$ cat config.mk
export PLATFORM = asap7
export DESIGN_NAME = pa_clint_tcip_slave
export DESIGN_NICKNAME = d
export VERILOG_FILES = /design/src/rtl/pa_clint_pkg.sv /design/src/rtl/pa_clint_mtime_cnt.sv /design/src/rtl/pa_clint_tcip_slave.sv
export SDC_FILE = /design/constraint.sdc
export NUM_CORES = 1
export LEC_CHECK = 0
export BUFFER_PORTS_ARGS = -buffer_cell BUFx2_ASAP7_75t_R
export CORE_MARGIN = 1
export CORE_UTILIZATION = 61
export CORNER = TC
export DETAILED_ROUTE_END_ITERATION = 6
export PLACE_DENSITY = 0.82
export SLEW_MARGIN = 40
export SYNTH_ARGS = -nofsm -noshare
export SYNTH_HDL_FRONTEND = slang
export SYNTH_HIERARCHICAL = 1
export SYNTH_MINIMUM_KEEP_SIZE = 0
export SYNTH_SLANG_ARGS = --single-unit
$ cat constraint.sdc
# times in ps, capacitances in fF
create_clock -name forever_cpuclk -period 1355 [get_ports forever_cpuclk]
set_input_delay 203.25 -clock forever_cpuclk [delete_from_list [all_inputs] [get_ports forever_cpuclk]]
set_output_delay 203.25 -clock forever_cpuclk [all_outputs]
set_load 2 [all_outputs]
$ cat src/rtl/pa_clint_pkg.sv
// Shared CLINT definitions: register offsets, reset constants and the address decoder.
package pa_clint_pkg;

    localparam logic [15:0] CLINT_MSIP_OFS        = 16'h0000;
    localparam logic [15:0] CLINT_MTIMECMP_LO_OFS = 16'h4000;
    localparam logic [15:0] CLINT_MTIMECMP_HI_OFS = 16'h4004;
    localparam logic [15:0] CLINT_MTIME_LO_OFS    = 16'hBFF8;
    localparam logic [15:0] CLINT_MTIME_HI_OFS    = 16'hBFFC;

    localparam logic [63:0] CLINT_MTIMECMP_RST = 64'hFFFF_FFFF_FFFF_FFFF;

    typedef enum logic [2:0] {
        RegNone,
        RegMsip,
        RegCmpLo,
        RegCmpHi,
        RegTimeLo,
        RegTimeHi
    } clint_reg_e;

    // Word accesses only: the byte-lane bits never take part in the match.
    function automatic clint_reg_e clint_decode(input logic [15:0] addr);
        logic [13:0] word;
        word = addr[15:2];
        if (word == CLINT_MSIP_OFS[15:2]) begin
            return RegMsip;
        end else if (word == CLINT_MTIMECMP_LO_OFS[15:2]) begin
            return RegCmpLo;
        end else if (word == CLINT_MTIMECMP_HI_OFS[15:2]) begin
            return RegCmpHi;
        end else if (word == CLINT_MTIME_LO_OFS[15:2]) begin
            return RegTimeLo;
        end else if (word == CLINT_MTIME_HI_OFS[15:2]) begin
            return RegTimeHi;
        end
        return RegNone;
    endfunction

endpackage

$ cat src/rtl/pa_clint_mtime_cnt.sv
// 64-bit mtime counter: ticks when enabled outside debug, half-word writes take priority.
module pa_clint_mtime_cnt (
    input  logic        clk,
    input  logic        rst_b,
    input  logic        tick,
    input  logic        dbgon,
    input  logic        wr_lo,
    input  logic        wr_hi,
    input  logic [31:0] wdata,
    output logic [63:0] mtime,
    output logic [63:0] mtime_next
);

    logic [63:0] mtime_q;

    always_comb begin
        mtime_next = mtime_q;
        if (wr_lo) begin
            mtime_next[31:0] = wdata;
        end else if (wr_hi) begin
            mtime_next[63:32] = wdata;
        end else if (tick && !dbgon) begin
            mtime_next = mtime_q + 64'd1;
        end
    end

    always_ff @(posedge clk or negedge rst_b) begin
        if (!rst_b) begin
            mtime_q <= 64'd0;
        end else begin
            mtime_q <= mtime_next;
        end
    end

    assign mtime = mtime_q;

endmodule

$ cat src/rtl/pa_clint_tcip_slave.sv
// CLINT register responder on the TCIP lane: msip, mtimecmp, mtime and the M-mode interrupt lines.
module pa_clint_tcip_slave
    import pa_clint_pkg::*;
(
    input  logic        forever_cpuclk,
    input  logic        cpurst_b,
    input  logic        tcipif_clint_sel,
    input  logic [15:0] tcipif_xx_addr,
    input  logic [31:0] tcipif_xx_wdata,
    input  logic        tcipif_xx_write,
    input  logic        sysio_clint_tick,
    input  logic        rtu_yy_xx_dbgon,
    output logic        clint_tcipif_cmplt,
    output logic [31:0] clint_tcipif_rdata,
    output logic        clint_cpu_me_int,
    output logic        clint_cpu_ms_int
);

    logic        cmplt_q;
    logic [31:0] rdata_q;
    logic        me_int_q;
    logic        msip_q;
    logic [63:0] mtimecmp_q;
    logic [63:0] mtimecmp_next;
    logic [63:0] mtime;
    logic [63:0] mtime_next;
    logic [31:0] rd_val;
    logic        accept;
    logic        wr_en;
    clint_reg_e  reg_sel;

    // The bridge keeps sel high through the completion cycle, so that cycle is never an accept.
    assign accept  = tcipif_clint_sel && !cmplt_q;
    assign wr_en   = accept && tcipif_xx_write;
    assign reg_sel = clint_decode(tcipif_xx_addr);

    pa_clint_mtime_cnt u_mtime_cnt (
        .clk        (forever_cpuclk),
        .rst_b      (cpurst_b),
        .tick       (sysio_clint_tick),
        .dbgon      (rtu_yy_xx_dbgon),
        .wr_lo      (wr_en && (reg_sel == RegTimeLo)),
        .wr_hi      (wr_en && (reg_sel == RegTimeHi)),
        .wdata      (tcipif_xx_wdata),
        .mtime      (mtime),
        .mtime_next (mtime_next)
    );

    always_comb begin
        mtimecmp_next = mtimecmp_q;
        if (wr_en && (reg_sel == RegCmpLo)) begin
            mtimecmp_next[31:0] = tcipif_xx_wdata;
        end else if (wr_en && (reg_sel == RegCmpHi)) begin
            mtimecmp_next[63:32] = tcipif_xx_wdata;
        end
    end

    always_comb begin
        rd_val = 32'd0;
        case (reg_sel)
            RegMsip:   rd_val = {31'd0, msip_q};
            RegCmpLo:  rd_val = mtimecmp_q[31:0];
            RegCmpHi:  rd_val = mtimecmp_q[63:32];
            RegTimeLo: rd_val = mtime[31:0];
            RegTimeHi: rd_val = mtime[63:32];
            default:   rd_val = 32'd0;
        endcase
    end

    always_ff @(posedge forever_cpuclk or negedge cpurst_b) begin
        if (!cpurst_b) begin
            cmplt_q    <= 1'b0;
            rdata_q    <= 32'd0;
            me_int_q   <= 1'b0;
            msip_q     <= 1'b0;
            mtimecmp_q <= CLINT_MTIMECMP_RST;
        end else begin
            cmplt_q    <= accept;
            rdata_q    <= (accept && !tcipif_xx_write) ? rd_val : 32'd0;
            mtimecmp_q <= mtimecmp_next;
            // Compare next-state values so a write shows on the line together with cmplt.
            me_int_q   <= (mtime_next >= mtimecmp_next);
            if (wr_en && (reg_sel == RegMsip)) begin
                msip_q <= tcipif_xx_wdata[0];
            end
        end
    end

    assign clint_tcipif_cmplt = cmplt_q;
    assign clint_tcipif_rdata = rdata_q;
    assign clint_cpu_me_int   = me_int_q;
    assign clint_cpu_ms_int   = msip_q;

endmodule

Word-level counts from Yosys, hierarchy flattened
Cells that the tools add are included.
{"block": "op_classes", "n_reduce_logical": 13, "order_cmp": 1, "mux": 21, "n_addsub": 1, "eq_ne": 9}
{"cell": "$mux 32", "n": 8}
{"cell": "$pmux 32 s5", "n": 1}
{"cell": "$add 64x1->64 const B", "n": 1}
{"cell": "$ge 64x64->1", "n": 1}
{"cell": "$mux 64", "n": 1}
{"cell": "$eq 14x13->1 const B", "n": 2}
{"cell": "$eq 14x14->1 const B", "n": 2}
{"cell": "$mux 3", "n": 6}
{"cell": "$logic_not 14->1", "n": 1}
{"cell": "$logic_and 1x1->1", "n": 9}
{"cell": "$eq 3x2->1 const B", "n": 2}
{"cell": "$eq 3x3->1 const B", "n": 2}
{"cell": "$mux 1", "n": 5}
{"cell": "$eq 3x1->1 const B", "n": 1}
{"cell": "$logic_not 1->1", "n": 3}
{"block": "word_totals", "inputBits": 54, "wordCells": 51, "ff_bits": 163, "output_inout_bits": 35}

Logic depth before layout (Yosys ltp)
Gate-level depths: netlist of the first run.
{"block": "logic_depth", "word_depth": 12, "depth_mapped": 22, "depth_no_buf": 19}

Cells and area by module
Netlist of the first run, hierarchy kept.
{"mod": "pa_clint_tcip_slave", "instances": 1, "area_each_um2": 106.172, "seq_area_each_um2": 37.529, "cells_per_inst": 767}
{"mod": "pa_clint_mtime_cnt", "instances": 1, "area_each_um2": 69.022, "seq_area_each_um2": 24.261, "cells_per_inst": 542}

Worst setup path after synthesis of the first run
Ideal clock, no wire load.
{"block": "synth_path", "path_type": "input port to flip-flop", "from": "input port tcipif_xx_addr[14]", "to": "register me_int_q (netlist: clint_cpu_me_int)", "slack_ps": 572.9, "setup_ps": 8.4, "stages": 21, "t_required_ps": 1346.6, "arrival_ps": 773.8, "n_path_buf": 3, "path_cell_list": "INVx1 -> AND3x1 -> NAND2x1 -> BUFx2 -> NOR2x1 -> BUFx2 -> OR4x1 -> BUFx6f -> OR3x1 -> OR5x1 -> OA211x2 -> AO21x1 -> MAJx2 -> OA21x2 -> AO21x1 -> MAJx2 -> MAJx2 -> AO21x1 -> AO21x1 -> AO21x1 -> AO21x2"}
{"block": "synth_between", "elab_chain_len": 12, "word_cells_on_any_way": 31, "cone_classes": "order compare: 1; eq/ne: 8; mux: 17; reduce/logical: 5"}
{"item": "start, declared", "line": "pa_clint_tcip_slave.sv:8", "rtl": "input logic [15:0] tcipif_xx_addr,"}
{"item": "$eq 14x14->1", "line": "pa_clint_pkg.sv:33", "rtl": "end else if (word == CLINT_MTIME_HI_OFS[15:2]) begin"}
{"item": "$mux 1", "line": "pa_clint_pkg.sv:33"}
{"item": "$mux 1", "line": "pa_clint_pkg.sv:31", "rtl": "end else if (word == CLINT_MTIME_LO_OFS[15:2]) begin"}
{"item": "$mux 1", "line": "pa_clint_pkg.sv:29", "rtl": "end else if (word == CLINT_MTIMECMP_HI_OFS[15:2]) begin"}
{"item": "$mux 1", "line": "pa_clint_pkg.sv:27", "rtl": "end else if (word == CLINT_MTIMECMP_LO_OFS[15:2]) begin"}
{"item": "$mux 1", "line": "pa_clint_pkg.sv:25", "rtl": "if (word == CLINT_MSIP_OFS[15:2]) begin"}
{"item": "$mux 3 *", "line": "pa_clint_pkg.sv:36", "rtl": "return RegNone;"}
{"item": "$eq 3x3->1", "line": "pa_clint_tcip_slave.sv:43", "rtl": ".wr_hi (wr_en && (reg_sel == RegTimeHi)),"}
{"item": "$logic_and 1x1->1", "line": "pa_clint_tcip_slave.sv:43"}
{"item": "$mux 32", "line": "pa_clint_mtime_cnt.sv:20", "rtl": "end else if (wr_hi) begin"}
{"item": "$mux 32 *", "line": "pa_clint_mtime_cnt.sv:18", "rtl": "if (wr_lo) begin"}
{"item": "via mtime_next[17]", "line": "pa_clint_tcip_slave.sv:26", "rtl": "logic [63:0] mtime_next;"}
{"item": "$ge 64x64->1 *", "line": "pa_clint_tcip_slave.sv:82", "rtl": "me_int_q <= (mtime_next >= mtimecmp_next);"}
{"item": "end signal, assigned", "line": "pa_clint_tcip_slave.sv:82"}
{"item": "end, declared", "line": "pa_clint_tcip_slave.sv:21", "rtl": "logic me_int_q;"}
Mark *: on every way through the listed nets, which the timed path passes. The rest lies on a longest branch.
A chain may end at the register's enable or synchronous reset.

Worst setup path in the final report of the first run
{"block": "layout_path", "from": "input port tcipif_xx_addr[2]", "to": "register me_int_q (netlist: clint_cpu_me_int)"}
Same word-level chain as after synthesis.

==> metrics.txt, run 1 <==
CP endpoint kind flip-flop; die area ~360 um^2; CP Max Fanout 38; RSZ-0062 raised after global routing no; CTS resizes 0; Final Instance Area ~190 um^2; via/cell ratio between 8 and 9; vias in the first global route ~12,000; Slew Viols, Final 0; Hold Crit Class reg2reg; Worst R2R Start clint_tcipif_cmplt$_DFF_PN0_; H-tree depth 4; num ports between 80 and 90; sequential group share of total power 0.409; Final ANT Viol Nets 0; area share of the largest cell type after synthesis 0.353; # Post-CTS Setup Buffers 0; reg2reg setup slack about 630 ps; Placement Cell Area 187 um^2; Port Buffers 86; Worst slew margin 0.430; GR Overflow Total 0; gp weighted congestion 0.638; period utilization 0.622; Psw 0.000110 W; startpoint types input pin; largest net degree at the start of global routing a little over 70; clk sink count 163; Final min period around 840 ps; vias post-DR 14,133; synth top area cells DFFASRHQNx1 (35%), OAI21x1 (5.4%), OR4x1 (4.9%), XNOR2x2 (4.7%), INVx1 (4.3%); prevailing post-synth register cell DFFASRHQNx1; Hold Buf Count CTS 0; CTS tree built; Synth Instances 1,309; CTS Root Cell BUFx4; Leak between 150 and 200 nW; first-pass GRT wire length 6880 um; syn_area_per_cell 0.134 um^2; WL M3 2260 um; Int Power roughly 0.00022 W; 1st-pass router iterations 4; Netlist Area Pre-Place 175 um^2; Core Area between 200 and 300 um^2; Synth cell types 46; sum of negative setup slack 0 ps; Top Metal Used M6; drt initial violations 437; M4 WL roughly 910 um; Worst Skew around 6.1 ps; Final setup viols 0; Max Freq between 1000 and 1500 MHz; YS warnings 33; die width about 19 um; Rows 62; Max VDD drop about 1000 uV; Skew-Pair Late Insertion Delay approximately 90 ps; Slew @ Worst Pin roughly 180 ps; Sw Share 0.338; clock group share of total power 0.351; Starting Density 0.619; DPL Wire Length between 3000 and 4000 um; diode count 0; Die Ht 18.9 um; Final #Nets 1,561; Post-synth top cells INVx1 (174), DFFASRHQNx1 (163), OR4x1 (84); worst hold endpoint clint_tcipif_rdata[11]$_DFF_PN0_; DRC 0; Total Routing Usage GR 0.154; sequential element share of the synthesized area 0.353; hold path cells 2; Synth async-reset ratio 1.00; WL M2 around 1400 um; post-synth top area cell DFFASRHQNx1; Setup CP Type in2reg; DR WL/cell about 2.8 um; Final Hold Vio Count 0; max cap viols 0; R2R depth 18; fill cell count 1,567; Clock Tree Buf Depth 2; worst path arrival time slightly above 900 ps; FF+latch count, synth 163; HP Start mtimecmp_q[11]$_DFF_PN1_; power per cell area between 1500 and 2000 nW/um^2; Critical R2R Capture clint_cpu_me_int$_DFF_PN0_; Crit path required time 1430 ps; layout cell share with drive strength beyond 1 0.313; Combinational Power Share 0.240; DRT Wirelength approximately 4600 um; Clock transition at path regs about 16 ps; Area Growth Syn to Fin 9.40%; worst hold slack around 72 ps; top-count cell post-synth INVx1; CTS buffer count 17; status complete, no violations
## cells in the final DEF (no fill, tap or decap), types with 4 or more instances in the layout
cell and instances:
NOR3x1 9, NAND3x1 12, BUFx6f 5, AND3x1 47, NOR2x1 46, OA22x2 26
AOI211x1 4, AND4x1 12, NAND2x1 32, TIEHIx1 163, AO221x1 6, BUFx3 11
OAI21x1 81, OA222x2 31, OR3x1 58, OA21x2 52, OA211x2 12, AOI21x1 43
BUFx2 87, INVx2 11, OR5x1 30, INVx3 6, XNOR2x2 51, OR4x1 84
AND2x2 80, BUFx10 17, AO21x1 60, DFFASRHQNx1 163, XOR2x2 4, BUFx4f 4
MAJx2 36, OR2x2 26, INVx1 173, XNOR2x1 6
## worst max-delay path by stage
stage | from | end | slack [ps] | depth (start not counted)
final | tcipif_xx_addr[2] | clint_cpu_me_int$_DFF_PN0_ | 512 | 18
after global routing | tcipif_xx_addr[2] | clint_cpu_me_int$_DFF_PN0_ | 511 | 18
after CTS | tcipif_xx_addr[2] | clint_cpu_me_int$_DFF_PN0_ | 531 | 18
after detailed placement | tcipif_xx_addr[2] | clint_cpu_me_int$_DFF_PN0_ | 447 | 18
after global placement | tcipif_xx_addr[2] | clint_cpu_me_int$_DFF_PN0_ | 446 | 18
after floorplan | tcipif_xx_addr[14] | clint_cpu_me_int$_DFF_PN0_ | 573 | 21
## per-layer routing
| metal | vias to the layer above | track usage |
|---|---|---|
| M2 | 7643 | 0.346 |
| M5 | 4 | 0.0275 |
| M4 | 127 | 0.0736 |
| M7 | - | 0 |
| M6 | 0 | 0 |
| M1 | 4835 | - |
| M3 | 1524 | 0.310 |
## worst max-delay path, cell delays in order
cell	delay [ps]
BUFx2	59
NAND2x1	35
BUFx3	68
NOR2x1	35
OR4x1	78
OR3x1	51
OR5x1	58
OA211x2	41
AO21x1	35
MAJx2	33
OA21x2	17
AO21x1	26
MAJx2	30
MAJx2	29
AO21x1	21
AO21x1	20
AO21x1	25
AO21x2	29
## flip-flops by register name, summed over array words and instances (netlist names)
signal and cells:
u_mtime_cnt/mtime 64, clint_cpu_me_int 1, clint_tcipif_cmplt 1, clint_cpu_ms_int 1
clint_tcipif_rdata 32, mtimecmp_q 64
## area by class of cell
| type | count | area, um^2 | area share |
|---|---|---|---|
| multi-input cells | 870 | 97.1 | 0.507 |
| well taps | 124 | 3.62 | 0.0189 |
| clock inverters | 9 | 0.714 | 0.00373 |
| flip-flops and latches | 163 | 61.8 | 0.322 |
| clock buffers | 20 | 3.72 | 0.0194 |
| repair buffers | 108 | 9.35 | 0.0488 |
| tie cells | 163 | 7.13 | 0.0372 |
| inverters | 184 | 8.21 | 0.0428 |
## power groups by stage
stage	Clock (W)	Sequential, W	Combinational, W
floorplan	0	0.000133	0.0000625
global placement	0	0.000135	0.0000747
detailed placement	0	0.000135	0.0000763
CTS	0.000114	0.000133	0.0000767
global route	0.000118	0.000134	0.0000809
finish	0.000115	0.000133	0.0000781
## through the flow
step	utilization	setup slack (ps)	total power (W)	cells
2_1_floorplan	-	573	0.000195	1470
3_3_place_gp	0.655	446	0.000210	1602
3_5_place_dp	0.661	447	0.000212	1610
4_1_cts	0.676	531	0.000324	1639
5_1_grt	0.677	511	0.000333	1641
6_report	0.677	512	0.000326	1641
## logic make-up (layout without fill, tap and decap cells)
group,count (synthesis),in the layout,synth area share
AO/OA/AOI/OAI,331,331,0.226
XOR/XNOR,61,61,0.0563
adder cells (fa/ha/maj),36,36,0.0270
buffers and inverters,274,321,0.0923
flip-flops,163,163,0.353
other,2,163,0.000499
AND/OR/NAND/NOR,442,442,0.245
Power figures use the tool's default switching activity.
==> inputs of run 2 (changes only) <==
- clock period: 1355 -> 850 ps (I/O delays scaled with it)
==> metrics.txt, run 2 (same netlist as run 1, synthesis figures left out) <==
Critical R2R Capture clint_cpu_me_int$_DFF_PN0_; startpoint types input pin; Hold Crit Class in2async; Max VDD drop 1680 uV (+61%); Port Buffers 86 (unchanged); Psw 0.000178 W (+61%); WL M3 2310 um (+2.3%); status complete, no violations; CTS tree built; Setup crit end clint_cpu_me_int$_DFF_PN0_; clk sink count 163 (unchanged); CTS buffer count 17 (unchanged); worst slack, placed 105 ps (-343 ps); # Post-CTS Setup Buffers 0 (unchanged); vias post-DR 14,356 (+1.6%); Critical Path Start tcipif_xx_addr[7]; diode count 0 (unchanged); most frequent cells in the layout INVx1 (173), DFFASRHQNx1 (163), TIEHIx1 (163), BUFx2 (87), OR4x1 (84); Placement Cell Area 187 um^2 (-0.19%); Skew-Pair Late Insertion Delay 88 ps (about the same); Worst Skew 6.33 ps (+0.248 ps); DRT Wirelength 4760 um (+2.5%); CTS resizes 0 (unchanged); vias in the first global route 12,218 (-0.20%); 1st-pass router iterations 4 (unchanged); gp weighted congestion 0.653 (+2.4%); clock group share of total power 0.375 (+0.024); DR WL/cell 2.89 um (+2.0%); power per cell area 2810 nW/um^2 (+65%); Leak 158 nW (+1.8%); Sw Share 0.328 (-0.00987); Final #Nets 1,567 (+0.38%); Max Freq approximately 1500 MHz; sum of negative setup slack 0 ps (unchanged); Tot Pwr 0.000542 W (+66%); R2R depth 17 (-1); fill cell count 1,469 (-6.3%); Starting Density 0.619 (unchanged); Worst R2R Start clint_tcipif_cmplt$_DFF_PN0_; max cap viols 0 (unchanged); multi-input logic area 97.1 um^2 (unchanged); Final Instance Area 193 um^2 (+0.65%); RSZ-0062 raised after global routing no; GR Overflow Total 0 (unchanged); Setup CP Type in2reg; DPL Wire Length 3520 um (+2.8%); register area 61.8 um^2 (unchanged); Int Power 0.000364 W (+69%); die area 359 um^2 (unchanged); worst path arrival time 739 ps (-179 ps); Area Growth Syn to Fin 10.1%; Slew Viols, Final 0 (unchanged); M4 WL 908 um (-0.66%); Die Ht 18.9 um (unchanged); sequential group share of total power 0.394 (-0.015); layout cell share with drive strength beyond 1 0.317 (+0.00360); die width 18.9 um (unchanged); commonest non-fill, non-tap cell in the layout INVx1; setup slack after layout 174 ps (-338 ps); Final ANT Viol Nets 0 (unchanged); Total Routing Usage GR 0.158 (+0.00364); Worst slew margin 0.422 (-0.00739); Combinational Power Share 0.232 (-0.008); DRC 0 (unchanged); CP endpoint kind flip-flop; Rows 62 (unchanged); Final min period ~680 ps; WL M2 1420 um (+3.3%); CTS Root Cell BUFx4; CP Max Fanout 52 (+37%); Crit path required time 913 ps (-517 ps); Hold Buf Count CTS 0 (unchanged); Slew @ Worst Pin 185 ps (+2.36 ps); H-tree depth 4 (unchanged); Final setup viols 0 (unchanged); Clock transition at path regs 16 ps (about the same); Final Hold Vio Count 0 (unchanged); drt initial violations 458 (+4.8%); period utilization 0.795; reg2reg setup slack 187 ps (-439 ps); Core Area 283 um^2 (unchanged); via/cell ratio 8.71 (+1.1%); largest net degree at the start of global routing 76 (+7.0%); Clock Tree Buf Depth 2 (unchanged); first-pass GRT wire length 7000 um (+1.7%); num ports 89 (unchanged)
[run 2: worst max-delay path, stage by stage]
cell     delay, ps
BUFx2           16
AND4x1          31
AND4x1          34
NAND2x1         14
BUFx3           53
NOR2x1          31
BUFx3           76
OR2x2           80
OR5x1           40
AND3x1          36
XNOR2x2         27
AND4x1          39
AND5x1          46
OA21x2          25
AO221x1         27
AO21x2          21
[run 2: power by group through the flow]
stage / Sequential [W] / Combinational, W / Clock, W
global route: 0.000213 / 0.000129 / 0.000209
floorplan: 0.000211 / 0.0000995 / 0
detailed placement: 0.000216 / 0.000121 / 0
finish: 0.000213 / 0.000125 / 0.000203
global placement: 0.000216 / 0.000120 / 0
CTS: 0.000212 / 0.000122 / 0.000202
[run 2: metal layers]
metal  up-vias  part of all wire  global-route usage
M1        4848                 -                   -
M2        7699              0.30               0.359
M3        1665              0.48               0.319
M4         138              0.19              0.0642
M5           6             0.026              0.0317
M6           0           0.00042                   0
M7           -                 0                   0
[run 2: area by class of cell]
class	instances	share of cell area
clock buffer	25	0.0241
clock inverter	6	0.00257
inverter	184	0.0426
multi-input combinational	870	0.504
sequential	163	0.320
tap	124	0.0187
tie	163	0.0370
timing repair buffer	114	0.0512
[run 2: how the worst min path moves through the flow]
stage,cells past startpoint,slack (ps),startpoint,to
2_1_floorplan,3,69,mtimecmp_q[2]$_DFF_PN1_,mtimecmp_q[2]$_DFF_PN1_
3_3_place_gp,1,73,clint_tcipif_cmplt$_DFF_PN0_,clint_tcipif_cmplt$_DFF_PN0_
3_5_place_dp,1,74,clint_tcipif_cmplt$_DFF_PN0_,clint_tcipif_cmplt$_DFF_PN0_
4_1_cts,2,63,tcipif_clint_sel,clint_tcipif_cmplt$_DFF_PN0_
5_1_grt,1,35,cpurst_b,clint_tcipif_rdata[5]$_DFF_PN0_
6_report,1,41,cpurst_b,clint_tcipif_rdata[5]$_DFF_PN0_
[run 2: per-stage QoR]
stage,util,std cells,hold WS [ps]
6_report,0.682,1649,41.3
5_1_grt,0.682,1649,35.1
4_1_cts,0.678,1643,63.5
3_5_place_dp,0.659,1612,74.4
3_3_place_gp,0.656,1606,73.0
2_1_floorplan,-,1470,69.2
==> inputs of run 3 (changes only) <==
- clock period: 850 -> 630 ps (I/O delays scaled with it)
==> metrics.txt, run 3 (same netlist as run 1, synthesis figures left out) <==
Psw 0.000250 W (+41%); M2 usage 0.364 (+0.00478); CTS buffer count 17 (unchanged); DPL Wire Length 3560 um (+1.3%); M3 usage 0.317 (-0.00134); reg2reg setup slack 35 ps (-152 ps); Combinational Power Share 0.246 (+0.014); Leak 163 nW (+2.7%); GR Overflow Total 0 (unchanged); max cap viols 0 (unchanged); Core Area 283 um^2 (unchanged); R2R depth 15 (-2); layout cell share with drive strength beyond 1 0.331 (+0.0147); Rows 62 (unchanged); Slew Viols, Final 0 (unchanged); WL M3 2290 um (-0.65%); CP endpoint kind flip-flop; first-pass GRT wire length 7120 um (+1.7%); Final ANT Viol Nets 0 (unchanged); num ports 89 (unchanged); Int Power 0.000483 W (+33%); Die Ht 18.9 um (unchanged); Hold Buf Count CTS 0 (unchanged); commonest non-fill, non-tap cell in the layout INVx1; H-tree depth 4 (unchanged); Worst slew margin 0.499 (+0.0761); via/cell ratio 8.60 (-1.3%); Max Freq 1680 MHz; fill cell count 1,384 (-5.8%); vias in the first global route 12,444 (+1.8%); most frequent cells in the layout INVx1 (172), DFFASRHQNx1 (163), TIEHIx1 (163), BUFx2 (87), OR4x1 (84); DRT Wirelength 4810 um (+0.99%); DRC 0 (unchanged); worst path arrival time 676 ps (-63 ps); die width 18.9 um (unchanged); Final #Nets 1,595 (+1.8%); drt initial violations 465 (+1.5%); 1st-pass router iterations 4 (unchanged); diode count 0 (unchanged); Hold Crit Class in2async; Final min period 595 ps; Crit path required time 711 ps (-202 ps); largest net degree at the start of global routing 70 (-7.9%); Tot Pwr 0.000733 W (+35%); clk sink count 163 (unchanged); Critical R2R Capture clint_cpu_me_int$_DFF_PN0_; grt peak-use layer M2; Clock Tree Buf Depth 2 (unchanged); CP Max Fanout 6 (-88%); status complete, no violations; Starting Density 0.619 (unchanged); Max VDD drop 2530 uV (+51%); power per cell area 3750 nW/um^2 (+34%); Skew-Pair Late Insertion Delay 89 ps (about the same); Worst Skew 6.40 ps (+0.0765 ps); CTS resizes 0 (unchanged); sequential group share of total power 0.389 (-0.005); sum of negative setup slack 0 ps (unchanged); gp weighted congestion 0.653 (about the same); CTS Root Cell BUFx4; M4 usage 0.0683 (+0.00411); RSZ-0062 raised after global routing no; Total Routing Usage GR 0.160 (+0.00240); Clock transition at path regs 17 ps (about the same); Worst R2R Start u_mtime_cnt/mtime[5]$_DFF_PN0_; Slew @ Worst Pin 160 ps (-24.3 ps); Setup CP Type reg2reg; DR WL/cell 2.86 um (-0.76%); Final Hold Vio Count 0 (unchanged); startpoint types flip-flop; Port Buffers 86 (unchanged); clock group share of total power 0.365 (-0.010); period utilization 0.944; Area Growth Syn to Fin 11.6%; die area 359 um^2 (unchanged); CTS tree built; Sw Share 0.341 (+0.0124); WL M2 1420 um (+0.21%); vias post-DR 14,424 (+0.47%); # Post-CTS Setup Buffers 0 (unchanged); M4 WL 939 um (+3.4%); Final setup viols 0 (unchanged)
## run 3: how the worst max path moves through the flow
stage,startpoint,to
floorplan,tcipif_xx_addr[10],clint_cpu_me_int$_DFF_PN0_
global placement,tcipif_xx_addr[7],clint_cpu_me_int$_DFF_PN0_
detailed placement,tcipif_xx_addr[7],clint_cpu_me_int$_DFF_PN0_
CTS,u_mtime_cnt/mtime[6]$_DFF_PN0_,clint_cpu_me_int$_DFF_PN0_
global route,u_mtime_cnt/mtime[5]$_DFF_PN0_,clint_cpu_me_int$_DFF_PN0_
finish,u_mtime_cnt/mtime[5]$_DFF_PN0_,clint_cpu_me_int$_DFF_PN0_
## run 3: routing by layer
layer / part of all wire / up-vias
M6: 0.00042 / 0
M1: - / 4907
M4: 0.20 / 154
M7: 0 / -
M5: 0.032 / 5
M3: 0.48 / 1646
M2: 0.30 / 7712
## run 3: power by group through the flow
stage          Sequential (W)  Combinational [W]  Clock [W]
2_1_floorplan        0.000285           0.000135          0
3_3_place_gp         0.000290           0.000173          0
3_5_place_dp         0.000290           0.000175          0
4_1_cts              0.000284           0.000176   0.000266
5_1_grt              0.000286           0.000186   0.000274
6_report             0.000285           0.000180   0.000268
## run 3: area by class of cell
cell class | instances | area, um^2 | share of cell area
Multi-Input combinational cell | 870 | 97.2 | 0.497
Sequential cell | 163 | 61.8 | 0.316
Timing Repair Buffer | 142 | 12.3 | 0.0632
Inverter | 184 | 8.22 | 0.0421
Tie cell | 163 | 7.13 | 0.0365
Clock buffer | 22 | 4.07 | 0.0208
Tap cell | 124 | 3.62 | 0.0185
Clock inverter | 10 | 1.11 | 0.00567
## run 3: worst max-delay path: stages, from the launching register on
cell and delay, ps:
DFFASRHQNx1 82, OR4x1 50, OR5x1 69, OR3x1 46
OR5x1 48, OA211x2 42, AO21x2 31, MAJx2 29
OA21x2 17, AO21x1 23, MAJx2 27, MAJx2 27
AO21x1 22, AO21x1 22, AO21x1 25, AO21x2 25
## run 3: per-stage QoR
stage / instances / hold slack [ps] / util / instance area [um^2] / setup slack, ps
after CTS: 1677 / 27.0 / 0.689 / 195 / 47.2
after floorplan: 1470 / 67.8 / - / 183 / 0.271
final: 1678 / 11.6 / 0.691 / 196 / 35.1
after detailed placement: 1645 / 74.4 / 0.671 / 190 / 10.0
after global routing: 1678 / 10.3 / 0.691 / 196 / 31.6
after global placement: 1642 / 72.2 / 0.670 / 189 / 14.0
